File: src/rtl/serial_2a1_pkg.sv
// Shared constants and serializer state encoding for the
// 2-bit word FIFO / serializer that follows the 2:1 mux stage.
package serial_2a1_pkg;

    localparam int DEF_FIFO_DEPTH = 4;
    localparam int DEF_AW         = 2;

    typedef enum logic [1:0] {
        IDLE     = 2'd0,
        SEND_MSB = 2'd1,
        SEND_LSB = 2'd2
    } state_t;

endpackage

File: src/rtl/fifo_sync_2b.sv
// Synchronous FIFO of 2-bit words: storage, wrapping pointers,
// occupancy count and full/almost-full flags.
module fifo_sync_2b
    import serial_2a1_pkg::*;
#(
    parameter int DEPTH = DEF_FIFO_DEPTH,
    parameter int PW    = DEF_AW
) (
    input  logic          clk,
    input  logic          reset,
    input  logic          i_push,
    input  logic          i_pop,
    input  logic [1:0]    i_wdata,
    output logic [1:0]    o_head,
    output logic [PW:0]   o_count,
    output logic          o_full,
    output logic          o_almost_full
);

    logic [1:0]    r_mem [DEPTH];
    logic [PW-1:0] r_wr_ptr;
    logic [PW-1:0] r_rd_ptr;
    logic [PW:0]   r_count;

    always_ff @(posedge clk) begin
        if (reset) begin
            r_wr_ptr <= '0;
            r_rd_ptr <= '0;
            r_count  <= '0;
        end else begin
            if (i_push)
                r_wr_ptr <= r_wr_ptr + 1'b1;
            if (i_pop)
                r_rd_ptr <= r_rd_ptr + 1'b1;
            case ({i_push, i_pop})
                2'b10:   r_count <= r_count + 1'b1;
                2'b01:   r_count <= r_count - 1'b1;
                default: r_count <= r_count;
            endcase
        end
    end

    // Contents need no reset: a slot is only read after being written.
    always_ff @(posedge clk) begin
        if (i_push)
            r_mem[r_wr_ptr] <= i_wdata;
    end

    assign o_head        = r_mem[r_rd_ptr];
    assign o_count       = r_count;
    assign o_full        = (r_count == (PW+1)'(DEPTH));
    assign o_almost_full = (r_count >= (PW+1)'(DEPTH - 1));

endmodule

File: src/rtl/serial_2a1_fifo.sv
// Buffers the mux's 2-bit word stream and serializes each word
// MSB-first; flags fullness and sticky overflow (no backpressure).
module serial_2a1_fifo
    import serial_2a1_pkg::*;
#(
    parameter int FIFO_DEPTH = DEF_FIFO_DEPTH,
    parameter int AW         = DEF_AW
) (
    input  logic       clk,
    input  logic       reset,
    input  logic       valid_in,
    input  logic [1:0] data_in,
    output logic       serial_out,
    output logic       valid_out,
    output logic       fifo_full,
    output logic       almost_full,
    output logic       overflow_err
);

    state_t      r_state;
    state_t      w_state_nxt;
    logic [1:0]  r_hold;
    logic [1:0]  w_hold_nxt;
    logic        r_serial;
    logic        w_serial_nxt;
    logic        r_valid;
    logic        w_valid_nxt;
    logic        r_ovf;

    logic [1:0]  w_head;
    logic [AW:0] w_count;
    logic        w_full;
    logic        w_afull;
    logic        w_pop;
    logic        w_push;

    assign w_pop  = ((r_state == IDLE) || (r_state == SEND_LSB))
                    && (w_count != '0);
    // A full FIFO still takes a word when a slot frees on the same edge.
    assign w_push = valid_in && (!w_full || w_pop);

    fifo_sync_2b #(
        .DEPTH (FIFO_DEPTH),
        .PW    (AW)
    ) u_fifo (
        .clk           (clk),
        .reset         (reset),
        .i_push        (w_push),
        .i_pop         (w_pop),
        .i_wdata       (data_in),
        .o_head        (w_head),
        .o_count       (w_count),
        .o_full        (w_full),
        .o_almost_full (w_afull)
    );

    always_comb begin
        w_state_nxt  = r_state;
        w_hold_nxt   = r_hold;
        w_serial_nxt = 1'b0;
        w_valid_nxt  = 1'b0;
        if (w_pop) begin
            w_hold_nxt   = w_head;
            w_serial_nxt = w_head[1];
            w_valid_nxt  = 1'b1;
            w_state_nxt  = SEND_MSB;
        end else if (r_state == SEND_MSB) begin
            w_serial_nxt = r_hold[0];
            w_valid_nxt  = 1'b1;
            w_state_nxt  = SEND_LSB;
        end else begin
            w_state_nxt  = IDLE;
        end
    end

    always_ff @(posedge clk) begin
        if (reset) begin
            r_state  <= IDLE;
            r_hold   <= 2'b00;
            r_serial <= 1'b0;
            r_valid  <= 1'b0;
            r_ovf    <= 1'b0;
        end else begin
            r_state  <= w_state_nxt;
            r_hold   <= w_hold_nxt;
            r_serial <= w_serial_nxt;
            r_valid  <= w_valid_nxt;
            if (valid_in && !w_push)
                r_ovf <= 1'b1;
        end
    end

    assign serial_out   = r_serial;
    assign valid_out    = r_valid;
    assign fifo_full    = w_full;
    assign almost_full  = w_afull;
    assign overflow_err = r_ovf;

endmodule

File: config.mk
export PLATFORM = ihp-sg13g2
export DESIGN_NAME = serial_2a1_fifo
export DESIGN_NICKNAME = d
export VERILOG_FILES = /design/src/rtl/serial_2a1_pkg.sv /design/src/rtl/fifo_sync_2b.sv /design/src/rtl/serial_2a1_fifo.sv
export SDC_FILE = /design/constraint.sdc
export NUM_CORES = 1
export LEC_CHECK = 0
export BUFFER_PORTS_ARGS = -buffer_cell sg13g2_buf_4
export CAP_MARGIN = 15
export CORE_AREA = 25 25 88 91
export DETAILED_ROUTE_END_ITERATION = 8
export DIE_AREA = 0 0 113 116
export PLACE_DENSITY = 0.7
export SKIP_LAST_GASP = 1
export SLEW_MARGIN = 15
export SYNTH_ARGS = -nofsm -noshare
export SYNTH_HDL_FRONTEND = slang
export SYNTH_HIERARCHICAL = 1
export SYNTH_SLANG_ARGS = --single-unit
export TNS_END_PERCENT = 1
File: constraint.sdc
create_clock -name clk -period 1.3 [get_ports clk]
set_input_delay 0.26 -clock clk [delete_from_list [all_inputs] [get_ports clk]]
set_output_delay 0.26 -clock clk [all_outputs]
set_load 0.05 [all_outputs]
==> summary.md, run 1 <==
| Metric | Value |
|---|---|
| Status | `completed` |
| Share of layout cells above drive strength 1 | `17.21%` |
| RSZ-0062 raised after global routing | `no` |
| TritonCTS buffer count | `5` |
| Hold depth | `3` |
| Metal4 wire length | `38 um` |
| Synth Instances | `86` |
| Final Slew Violations | `0` |
| Worst slew margin | `92.69%` |
| Final setup fails | `0` |
| Final period utilization | `90.71%` |
| Avg Cell Area, Syn | `22.34 um^2` |
| Root buf cell | `buf_2` |
| R2R Setup Slk | `0.12 ns` |
| Flop pwr share | `61.4%` |
| Routed len/inst | `19.69 um` |
| Hold path endpoint | `overflow_err$_SDFFE_PP0P_` |
| GRT overflow | `0` |
| Clock transition at path regs | `0.07 ns` |
| Layout overhead on the synthesized area | `16.62%` |
| Min-delay worst type | `primary input to flop` |
| # fillers | `220` |
| Die area | `0.01311 mm^2` |
| Max Freq | `0.8480 GHz` |
| Max-fanout violation count | `0` |
| CP Max Fanout | `8` |
| Distinct cell type count after synthesis | `26` |
| Metal3 wire length | `954 um` |
| Largest net degree at the start of global routing | `9` |
| Crit path kind | `flop to flop` |
| Leak | `120.7 nW` |
| Die span in x | `113 um` |
| DR iter-0 viols | `52` |
| Metal2 WL | `1.408 mm` |
| Critical Path Source Type | `flop` |
| Post-synth top area share | `58.64%` |
| Post-DP HPWL | `1.864 mm` |
| Switching share of total power | `24.30%` |
| Residual DRC | `0` |
| FF-to-FF End | `u_fifo/r_mem[0][0]$_DFFE_PP_` |
| Clock buffer depth | `2` |
| Cell area after synthesis | `0.001921 mm^2` |
| Synth Register Bits | `23` |
| Number of global-route vias before repair | `681` |
| Final GP Congestion | `0.4745` |
| Max Cap Viol | `0` |
| Total Neg Setup Slack | `0 ns` |
| R2R cell count | `7` |
| Clock power share | `9.4%` |
| Diode count | `0` |
| Initial antenna violation count | `0` |
| Final Hold Fails | `0` |
| Layout Nets | `128` |
| Post-layout min period | `1.179 ns` |
| Cell taking the most area after synthesis | `dfrbpq_1` |
| Sequential share of the synthesized area | `58.64%` |
| Total track usage | `2.896%` |
| Worst skew pair latency | `0.19 ns` |
| Internal | `1.774 mW` |
| R2r startpoint | `u_fifo/o_count[0]$_SDFFE_PP0P_` |
| Postcts setup bufs | `0` |
| CP arrival | `1.26 ns` |
| Routed vias/inst | `5.180` |
| Total iterations of the first detailed-routing run | `4` |
| Antenna Nets Post-Route | `0` |
| Tapcells | `0` |
| Critical path required time | `1.38 ns` |
| Critical Path End Type | `flop` |
| Ys flop type | `dfrbpq_1` |
| Most frequent cells in the layout | `23 x dfrbpq_1, 23 x tiehi, 12 x mux2_1` |
| Power Dens Cells | `1046 mW/mm^2` |
| TritonCTS clock tree | `built` |
| Comb pwr share | `29.2%` |
| Peak supply drop | `10.86 mV` |
| Multi-input gate area | `745.7 um^2` |
| Routed wire length | `2.402 mm` |
| Die Ht | `116 um` |
| Io pins | `10` |
| Sequential cell area | `0.001127 mm^2` |
| Initial Util | `47.92%` |
| Final non-filler cell total | `122` |
| CTS sink cnt | `23` |
| Synthesis Warnings | `4` |
| Global-route wire length before repair | `4.032 mm` |
| Core box area | `0.004010 mm^2` |
| Port-buffer cells | `9` |
| Skew final | `0.009091 ns` |
| Top post-synthesis cells by area | `dfrbpq_1 59%, mux2_1 11%, mux4_1 4.0%` |
| Slew @ Worst Pin | `0.1834 ns` |
| CTS H-Tree Depth | `2` |
| Vias | `632` |
| Placed Cells | `116` |
| Switching pwr | `0.5697 mW` |
| Startpoint of the worst hold path | `valid_in` |
| Rows | `17` |
[timing repair]
action,CTS,global route
hold buffers,0,0
setup endpoints to repair,0,4
gates resized for setup,0,1
[sequential cells by signal, indices dropped and copies added, names as in the netlist, named ones only]
name             flops
r_state              2
u_fifo/o_count       3
overflow_err         1
r_hold               1
valid_out            1
u_fifo/r_rd_ptr      2
serial_out           1
u_fifo/r_mem         8
u_fifo/r_wr_ptr      2
[synthesized netlist by cell type (2+ instances only)]
cell type and count:
dfrbpq_1 23, mux2_1 12, nor2_1 10, nor2b_1 5, and2_1 4, xnor2_1 3, xor2_1 3, mux4_1 2
nand2_1 2, nand3b_1 2, nor2_2 2, nor3_2 2, o21ai_1 2, tiehi 2
[metal layers]
layer | vias to the layer above | global-route usage (%) | part of all wire [%]
Metal5 | - | 0 | 0
Metal2 | 265 | 7.630 | 59
Metal3 | 10 | 4.283 | 40
Metal4 | 0 | 0 | 1.6
Metal1 | 357 | - | -
[area by class of cell]
type / instances / share of cell area, %
repair buffers: 11 / 6.478
multi-input cells: 58 / 33.28
clock inverters: 1 / 0.2429
clock buffers: 5 / 2.024
flip-flops and latches: 23 / 50.28
inverters: 1 / 0.2429
tie cells: 23 / 7.449
[worst max-delay path: stages, from the launching register on]
cell      delay (ns)
dfrbpq_1        0.26
nor2_1          0.08
and2_1          0.11
o21ai_1         0.05
and2_2          0.18
inv_1           0.06
nor3_2          0.15
mux2_1          0.19
[through the flow]
stage	cell area (um^2)	worst slack, ns	util (%)	power, mW	hold slack (ns)
after floorplan	2074	0.03899	-	1.985	0.2966
after global placement	2188	0.1534	54.57	2.140	0.2905
after detailed placement	2188	0.1058	54.57	2.149	0.2891
after CTS	2239	0.08009	55.84	2.363	0.2420
after global routing	2241	0.02704	55.88	2.465	0.2278
final	2241	0.1208	55.88	2.344	0.2456
[worst max path at each step]
stage                                              start                        endpoint  slack (ns)  cells past startpoint
final                     u_fifo/o_count[0]$_SDFFE_PP0P_    u_fifo/r_mem[0][0]$_DFFE_PP_        0.12                      7
after floorplan           u_fifo/o_count[0]$_SDFFE_PP0P_  u_fifo/o_count[2]$_SDFFE_PP0P_        0.04                      8
after global placement    u_fifo/o_count[0]$_SDFFE_PP0P_  u_fifo/o_count[1]$_SDFFE_PP0P_        0.15                      7
after detailed placement  u_fifo/o_count[0]$_SDFFE_PP0P_  u_fifo/o_count[1]$_SDFFE_PP0P_        0.11                      7
after global routing      u_fifo/o_count[0]$_SDFFE_PP0P_  u_fifo/o_count[1]$_SDFFE_PP0P_        0.03                      7
after CTS                 u_fifo/o_count[0]$_SDFFE_PP0P_  u_fifo/o_count[1]$_SDFFE_PP0P_        0.08                      7
[power by group through the flow]
stage	clock, mW	sequential [mW]	combinational, mW
after floorplan	0	1.47	0.516
after detailed placement	0	1.46	0.688
after CTS	0.228	1.44	0.693
after global routing	0.256	1.46	0.746
final	0.220	1.44	0.686
after global placement	0	1.45	0.686
[cells by family after synthesis]
family | Yosys count | share of synthesized area (%)
flops | 23 | 58.64
other cells | 2 | 0.7554
buf+inv | 3 | 1.889
compound gates | 4 | 2.170
xor+xnor | 6 | 4.533
simple gates | 34 | 16.71
mux | 14 | 15.30
Note: power is estimated with default switching activity, not from simulation.
==> run 2, diff against run 1 <==
--- a/config.mk
+++ b/config.mk
@@ -15,6 +15,5 @@
 export SLEW_MARGIN = 15
 export SYNTH_ARGS = -nofsm -noshare
 export SYNTH_HDL_FRONTEND = slang
-export SYNTH_HIERARCHICAL = 1
 export SYNTH_SLANG_ARGS = --single-unit
 export TNS_END_PERCENT = 1
==> summary.md, run 2 <==
| Metric | Value |
|---|---|
| Status | `completed (unchanged)` |
| Largest family of logic cells by synthesized area | `simple AND/OR/NAND/NOR gates (unchanged)` |
| Worst slew margin | `87.64% (was 92.69%)` |
| Post-synth top cells | `23 x dfrbpq_1, 9 x mux2_1, 9 x nor2_1 (was 23 x dfrbpq_1, 12 x mux2_1, 10 x nor2_1)` |
| Die Ht | `116 um (unchanged)` |
| Top-count cell post-synth | `dfrbpq_1 (unchanged)` |
| Critical Path End Type | `output port (was flop)` |
| Final Hold Fails | `0 (unchanged)` |
| Critical path required time | `1.04 ns (was 1.38 ns)` |
| Post-synthesis mux area share | `12.41% (was 15.30%)` |
| Routed vias/inst | `5.328 (was 5.180)` |
| Metal4 wire length | `60 um (was 38 um)` |
| Core box area | `0.004010 mm^2 (unchanged)` |
| GR Layer Usage Metal2 | `8.193% (was 7.630%)` |
| Clock transition at path regs | `0.06 ns (was 0.07 ns)` |
| TritonCTS buffer count | `5 (unchanged)` |
| Die area | `0.01311 mm^2 (unchanged)` |
| Design Area, Final | `0.002253 mm^2 (was 0.002241 mm^2)` |
| Diode count | `0 (unchanged)` |
| Die span in x | `113 um (unchanged)` |
| Multi-input gate area | `716.7 um^2 (was 745.7 um^2)` |
| Simple-gate share of the synthesized area | `14.66% (was 16.71%)` |
| Power Dens Cells | `664.6 mW/mm^2 (was 1046 mW/mm^2)` |
| Post-synthesis compound-gate area fraction | `7.047% (was 2.170%)` |
| Synth Register Bits | `23 (unchanged)` |
| Cell Chain, Critical Path | `nand2b_1 -> nor2_1 -> buf_4 (was nor2_1 -> and2_1 -> o21ai_1 -> and2_2 -> inv_1 -> nor3_2 -> mux2_1)` |
| Leak | `121.7 nW (was 120.7 nW)` |
| Share of layout cells above drive strength 1 | `10.69% (was 17.21%)` |
| Max-fanout violation count | `0 (unchanged)` |
| GRT overflow | `0 (unchanged)` |
| Total iterations of the first detailed-routing run | `4 (unchanged)` |
| Slew @ Worst Pin | `0.3098 ns (was 0.1834 ns)` |
| Final core utilization | `56.20% (was 55.88%)` |
| TritonCTS clock tree | `built (unchanged)` |
| Total track usage | `3.084% (was 2.896%)` |
| Port-buffer cells | `9 (unchanged)` |
| GRT busiest layer | `Metal2 (unchanged)` |
| Largest net degree at the start of global routing | `9 (unchanged)` |
| CP max-delay cell | `dfrbpq_1 (unchanged)` |
| Clock buffer depth | `2 (unchanged)` |
| WHS | `0.2111 ns (was 0.2456 ns)` |
| Sequential cell area | `0.001127 mm^2 (unchanged)` |
| Skew final | `0.003393 ns (was 0.009091 ns)` |
| Metal4 Use GR | `0% (unchanged)` |
| Final Slew Violations | `0 (unchanged)` |
| Routed len/inst | `19.88 um (was 19.69 um)` |
| CTS H-Tree Depth | `2 (unchanged)` |
| Top reg by flops | `u_fifo.r_mem (was u_fifo/r_mem)` |
| Cell area after synthesis | `0.001931 mm^2 (was 0.001921 mm^2)` |
| Min-delay worst type | `primary input to flop (unchanged)` |
| Most frequent cells in the layout | `23 x dfrbpq_1, 23 x tiehi, 9 x nor2_1, 9 x mux2_1, 9 x buf_4 (was 23 x dfrbpq_1, 23 x tiehi, 12 x mux2_1)` |
| Layout overhead on the synthesized area | `16.73% (was 16.62%)` |
| Rows | `17 (unchanged)` |
| Synthesis Warnings | `1 (was 4)` |
| Global-route wire length before repair | `4.298 mm (was 4.032 mm)` |
| Layout Nets | `137 (was 128)` |
| CP arrival | `0.89 ns (was 1.26 ns)` |
| # fillers | `209 (was 220)` |
| Critical Path Source Type | `flop (unchanged)` |
| Final GP Congestion | `0.4857 (was 0.4745)` |
| Max Cap Viol | `0 (unchanged)` |
| DR iter-0 viols | `67 (was 52)` |
| Root buf cell | `buf_2 (unchanged)` |
| Final setup fails | `0 (unchanged)` |
| Ys flop type | `dfrbpq_1 (unchanged)` |
| Sequential share of the synthesized area | `58.37% (was 58.64%)` |
| Post-DP HPWL | `2.101 mm (was 1.864 mm)` |
| Antenna Nets Post-Route | `0 (unchanged)` |
| Initial antenna violation count | `0 (unchanged)` |
| Postcts setup bufs | `0 (unchanged)` |
| CP Max Fanout | `8 (unchanged)` |
| Xor and xnor area share after synthesis | `3.008% (was 4.533%)` |
| Peak supply drop | `3.487 mV (was 10.86 mV)` |
| Routed wire length | `2.604 mm (was 2.402 mm)` |
| Total Neg Setup Slack | `0 ns (unchanged)` |
| Residual DRC | `0 (unchanged)` |
| Synth Instances | `94 (was 86)` |
| Tapcells | `0 (unchanged)` |
| RSZ-0062 raised after global routing | `no (unchanged)` |
| Routing usage on Metal3 | `4.507% (was 4.283%)` |
| Avg Cell Area, Syn | `20.54 um^2 (was 22.34 um^2)` |
| Post-synth top area share | `58.37% (was 58.64%)` |
| Metal3 wire length | `1.001 mm (was 954 um)` |
| Number of global-route vias before repair | `705 (was 681)` |
| Hold-fix buffers at CTS | `0 (unchanged)` |
| Crit path kind | `flop to output port (was flop to flop)` |
| CTS sink cnt | `23 (unchanged)` |
| Worst skew pair latency | `0.19 ns (about the same)` |
| Top post-synthesis cells by area | `dfrbpq_1 58%, mux2_1 8.5%, mux4_1 3.9% (was dfrbpq_1 59%, mux2_1 11%, mux4_1 4.0%)` |
| Cell taking the most area after synthesis | `dfrbpq_1 (unchanged)` |
| PostCTS Resize Cnt | `0 (unchanged)` |
| Io pins | `10 (unchanged)` |
| Distinct cell type count after synthesis | `23 (was 26)` |
| Metal2 WL | `1.542 mm (was 1.408 mm)` |
| Max FFs per register | `8 (unchanged)` |
| Final period utilization | `88.12% (was 90.71%)` |
| Dpl cell area | `0.002203 mm^2 (was 0.002188 mm^2)` |
| Initial Util | `48.14% (was 47.92%)` |
| Max Freq | `0.8729 GHz (was 0.8480 GHz)` |
| Slowest Stage Delay on Critical Path | `0.25 ns (was 0.26 ns)` |
| Vias | `698 (was 632)` |
| Post-layout min period | `1.146 ns (was 1.179 ns)` |
run 2: where the power goes:
group / switching (mW) / internal (mW)
logic: 0.0635 / 0.0889
registers: 0.0408 / 1.08
clock network: 0.141 / 0.0793
run 2: metal layers:
metal   share of wire [%]  up-vias
Metal4                2.3        0
Metal2                 59      288
Metal5                  0        -
Metal1                  -      398
Metal3                 38       12
run 2: final cells by class:
| cell class | instances | area share (%) |
|---|---|---|
| flip-flops and latches | 23 | 50.00 |
| inverters | 6 | 1.449 |
| multi-input cells | 60 | 31.80 |
| clock buffers | 5 | 2.013 |
| clock inverters | 1 | 0.2415 |
| tie cells | 23 | 7.407 |
| repair buffers | 13 | 7.085 |
run 2: cell families (layout without fill, tap and decap cells):
logic type,Yosys count,after routing
buffers and inverters,10,25
and+or+nand+nor,31,31
other,1,23
AOI/OAI and AO/OA,14,14
muxes,11,11
DFF,23,23
xor gates and xnor gates,4,4
run 2: final timing paths:
check                                 startpoint  slack (ns)  cells past startpoint                           end
hold / removal                             reset        0.21                      2        r_hold[0]$_SDFFE_PP0P_
setup / recovery  u_fifo.o_count[0]$_SDFFE_PP0P_        0.15                      3                     fifo_full
setup reg to reg  u_fifo.o_count[0]$_SDFFE_PP0P_        0.16                      4  u_fifo.r_mem[2][0]$_DFFE_PP_
hold reg to reg            r_state[1]$_SDFF_PP0_        0.27                      1         r_state[1]$_SDFF_PP0_
run 2: critical path, delay by kind of cell (launching register included):
kind                   cells  cell delay [ns]
AND/OR/NAND/NOR            2             0.27
flip-flops                 1             0.25
buffers and inverters      1             0.17
run 2: stage by stage:
stage / setup WS [ns] / power (mW) / std cells
6_report: 0.1544 / 1.498 / 131
3_3_place_gp: 0.2522 / 1.293 / 125
3_5_place_dp: 0.2007 / 1.298 / 125
4_1_cts: 0.1485 / 1.514 / 131
5_1_grt: 0.06899 / 1.566 / 131
2_1_floorplan: 0.2622 / 1.251 / 116
==> run 3, diff against run 2 <==
--- a/config.mk
+++ b/config.mk
@@ -5,12 +5,11 @@
 export SDC_FILE = /design/constraint.sdc
 export NUM_CORES = 1
 export LEC_CHECK = 0
-export BUFFER_PORTS_ARGS = -buffer_cell sg13g2_buf_4
+export BUFFER_PORTS_ARGS = -buffer_cell sg13g2_buf_1
 export CAP_MARGIN = 15
-export CORE_AREA = 25 25 88 91
+export CORE_MARGIN = 25
+export CORE_UTILIZATION = 30
 export DETAILED_ROUTE_END_ITERATION = 8
-export DIE_AREA = 0 0 113 116
-export PLACE_DENSITY = 0.7
 export SKIP_LAST_GASP = 1
 export SLEW_MARGIN = 15
 export SYNTH_ARGS = -nofsm -noshare
==> summary.md, run 3 (synthesis results as in run 2) <==
| Metric | Value |
|---|---|
| Status | `completed (unchanged)` |
| Critical Path End Type | `output port (unchanged)` |
| Layout Nets | `137 (unchanged)` |
| Total track usage | `2.232% (was 3.084%)` |
| Post-layout min period | `1.152 ns (was 1.146 ns)` |
| Flop pwr share | `72.1% (was 75.1%)` |
| Comb pwr share | `9.4% (was 10.2%)` |
| Final core utilization | `36.78% (was 56.20%)` |
| Worst skew pair latency | `0.19 ns (about the same)` |
| Hold-fix buffers at CTS | `0 (unchanged)` |
| Core box area | `0.006024 mm^2 (was 0.004010 mm^2)` |
| Final GP Congestion | `0.4446 (was 0.4857)` |
| Setup slack at placement | `0.1921 ns (was 0.2007 ns)` |
| CP Max Fanout | `8 (unchanged)` |
| PostCTS Resize Cnt | `0 (unchanged)` |
| WHS | `0.2641 ns (was 0.2111 ns)` |
| Top reg by flops | `u_fifo.r_mem (unchanged)` |
| Die area | `0.01696 mm^2 (was 0.01311 mm^2)` |
| Diode count | `0 (unchanged)` |
| GR Layer Usage Metal2 | `5.978% (was 8.193%)` |
| Worst slew margin | `87.76% (was 87.64%)` |
| Die span in x | `130.2 um (was 113 um)` |
| GRT overflow | `0 (unchanged)` |
| Max-fanout violation count | `0 (unchanged)` |
| Skew final | `0.005516 ns (was 0.003393 ns)` |
| CTS sink cnt | `23 (unchanged)` |
| Critical Path Source Type | `flop (unchanged)` |
| CTS H-Tree Depth | `2 (unchanged)` |
| Power Dens Cells | `708.1 mW/mm^2 (was 664.6 mW/mm^2)` |
| TritonCTS buffer count | `5 (unchanged)` |
| Io pins | `10 (unchanged)` |
| Metal4 Use GR | `0% (unchanged)` |
| Root buf cell | `buf_4 (was buf_2)` |
| Setup ws final | `0.1475 ns (was 0.1544 ns)` |
| Die Ht | `130.2 um (was 116 um)` |
| Final non-filler cell total | `131 (unchanged)` |
| Routed len/inst | `20.01 um (was 19.88 um)` |
| Initial antenna violation count | `0 (unchanged)` |
| Design Area, Final | `0.002215 mm^2 (was 0.002253 mm^2)` |
| Total Neg Setup Slack | `0 ns (unchanged)` |
| Switching share of total power | `16.09% (was 16.37%)` |
| Final period utilization | `88.65% (was 88.12%)` |
| Total iterations of the first detailed-routing run | `4 (unchanged)` |
| CP arrival | `0.89 ns (about the same)` |
| Port-buffer cells | `9 (unchanged)` |
| Routing usage on Metal3 | `3.256% (was 4.507%)` |
| Final setup fails | `0 (unchanged)` |
| Vias | `694 (was 698)` |
| Initial Util | `32.05% (was 48.14%)` |
| Crit path kind | `flop to output port (unchanged)` |
| Switching pwr | `0.2523 mW (was 0.2451 mW)` |
| TritonCTS clock tree | `built (unchanged)` |
| Critical path required time | `1.04 ns (about the same)` |
| Global-route wire length before repair | `4.240 mm (was 4.298 mm)` |
| Clock buffer depth | `2 (unchanged)` |
| Routed vias/inst | `5.298 (was 5.328)` |
| Routed wire length | `2.621 mm (was 2.604 mm)` |
| Dpl cell area | `0.002137 mm^2 (was 0.002203 mm^2)` |
| Max FFs per register | `8 (unchanged)` |
| Postcts setup bufs | `0 (unchanged)` |
| # fillers | `370 (was 209)` |
| Peak supply drop | `2.800 mV (was 3.487 mV)` |
| Clock transition at path regs | `0.04 ns (was 0.06 ns)` |
| Internal | `1.316 mW (was 1.252 mW)` |
| Clock power share | `18.4% (was 14.7%)` |
| RSZ-0062 raised after global routing | `no (unchanged)` |
| Max Freq | `0.8677 GHz (was 0.8729 GHz)` |
| Min-delay worst type | `flop to flop (was primary input to flop)` |
| Leak | `248.8 nW (was 121.7 nW)` |
| Slew @ Worst Pin | `0.3069 ns (was 0.3098 ns)` |
| Antenna Nets Post-Route | `0 (unchanged)` |
| Most frequent cells in the layout | `23 x dfrbpq_1, 23 x tiehi, 13 x buf_1 (was 23 x dfrbpq_1, 23 x tiehi, 9 x nor2_1, 9 x mux2_1, 9 x buf_4)` |
| Final Slew Violations | `0 (unchanged)` |
| Tapcells | `0 (unchanged)` |
| Residual DRC | `0 (unchanged)` |
| Number of global-route vias before repair | `712 (was 705)` |
| Largest net degree at the start of global routing | `9 (unchanged)` |
| Placed Cells | `125 (unchanged)` |
| Total power | `1.569 mW (was 1.498 mW)` |
| Max Cap Viol | `0 (unchanged)` |
| GRT busiest layer | `Metal2 (unchanged)` |
| Final Hold Fails | `0 (unchanged)` |
| Layout overhead on the synthesized area | `14.76% (was 16.73%)` |
| Share of layout cells above drive strength 1 | `3.817% (was 10.69%)` |
| DR iter-0 viols | `52 (was 67)` |
| Rows | `20 (was 17)` |
| Post-DP HPWL | `2.133 mm (was 2.101 mm)` |
-- run 3: changes by cell type in the layout (fill, tap and decap cells not counted) --
cell and change:
buf_1 +9, buf_2 -5, buf_4 -4
-- run 3: worst max-delay path, stage by stage (launching register included) --
cell and delay (ns):
dfrbpq_1 0.24, nand2b_1 0.14, nor2_1 0.10, buf_1 0.23
-- run 3: power groups by stage --
stage	sequential, mW	combinational (mW)	clock (mW)
floorplan	1.13	0.116	0
global placement	1.14	0.142	0
detailed placement	1.14	0.146	0
CTS	1.13	0.147	0.302
global route	1.14	0.161	0.330
finish	1.13	0.148	0.289
-- run 3: layer usage --
| metal | part of all wire, % | wire (um) |
|---|---|---|
| Metal2 | 59 | 1549 |
| Metal3 | 40 | 1043 |
| Metal4 | 1.1 | 28 |
| Metal5 | 0 | 0 |
-- run 3: layout make-up --
class	instances	area [um^2]	share of cell area (%)
Clock buffer	5	72.58	3.276
Sequential cell	23	1127	50.86
Multi-Input combinational cell	60	716.7	32.35
Clock inverter	1	5.443	0.2457
Tie cell	23	166.9	7.535
Inverter	6	32.66	1.474
Timing Repair Buffer	13	94.35	4.259
-- run 3: path summary, 6_finish.rpt --
check | start | to | slack (ns) | depth (start not counted)
hold reg to reg | r_state[1]$_SDFF_PP0_ | r_state[1]$_SDFF_PP0_ | 0.26 | 1
setup / recovery | u_fifo.o_count[0]$_SDFFE_PP0P_ | fifo_full | 0.15 | 3
hold / removal | r_state[1]$_SDFF_PP0_ | r_state[1]$_SDFF_PP0_ | 0.26 | 1
setup reg to reg | u_fifo.o_count[0]$_SDFFE_PP0P_ | u_fifo.r_mem[3][0]$_DFFE_PP_ | 0.17 | 4
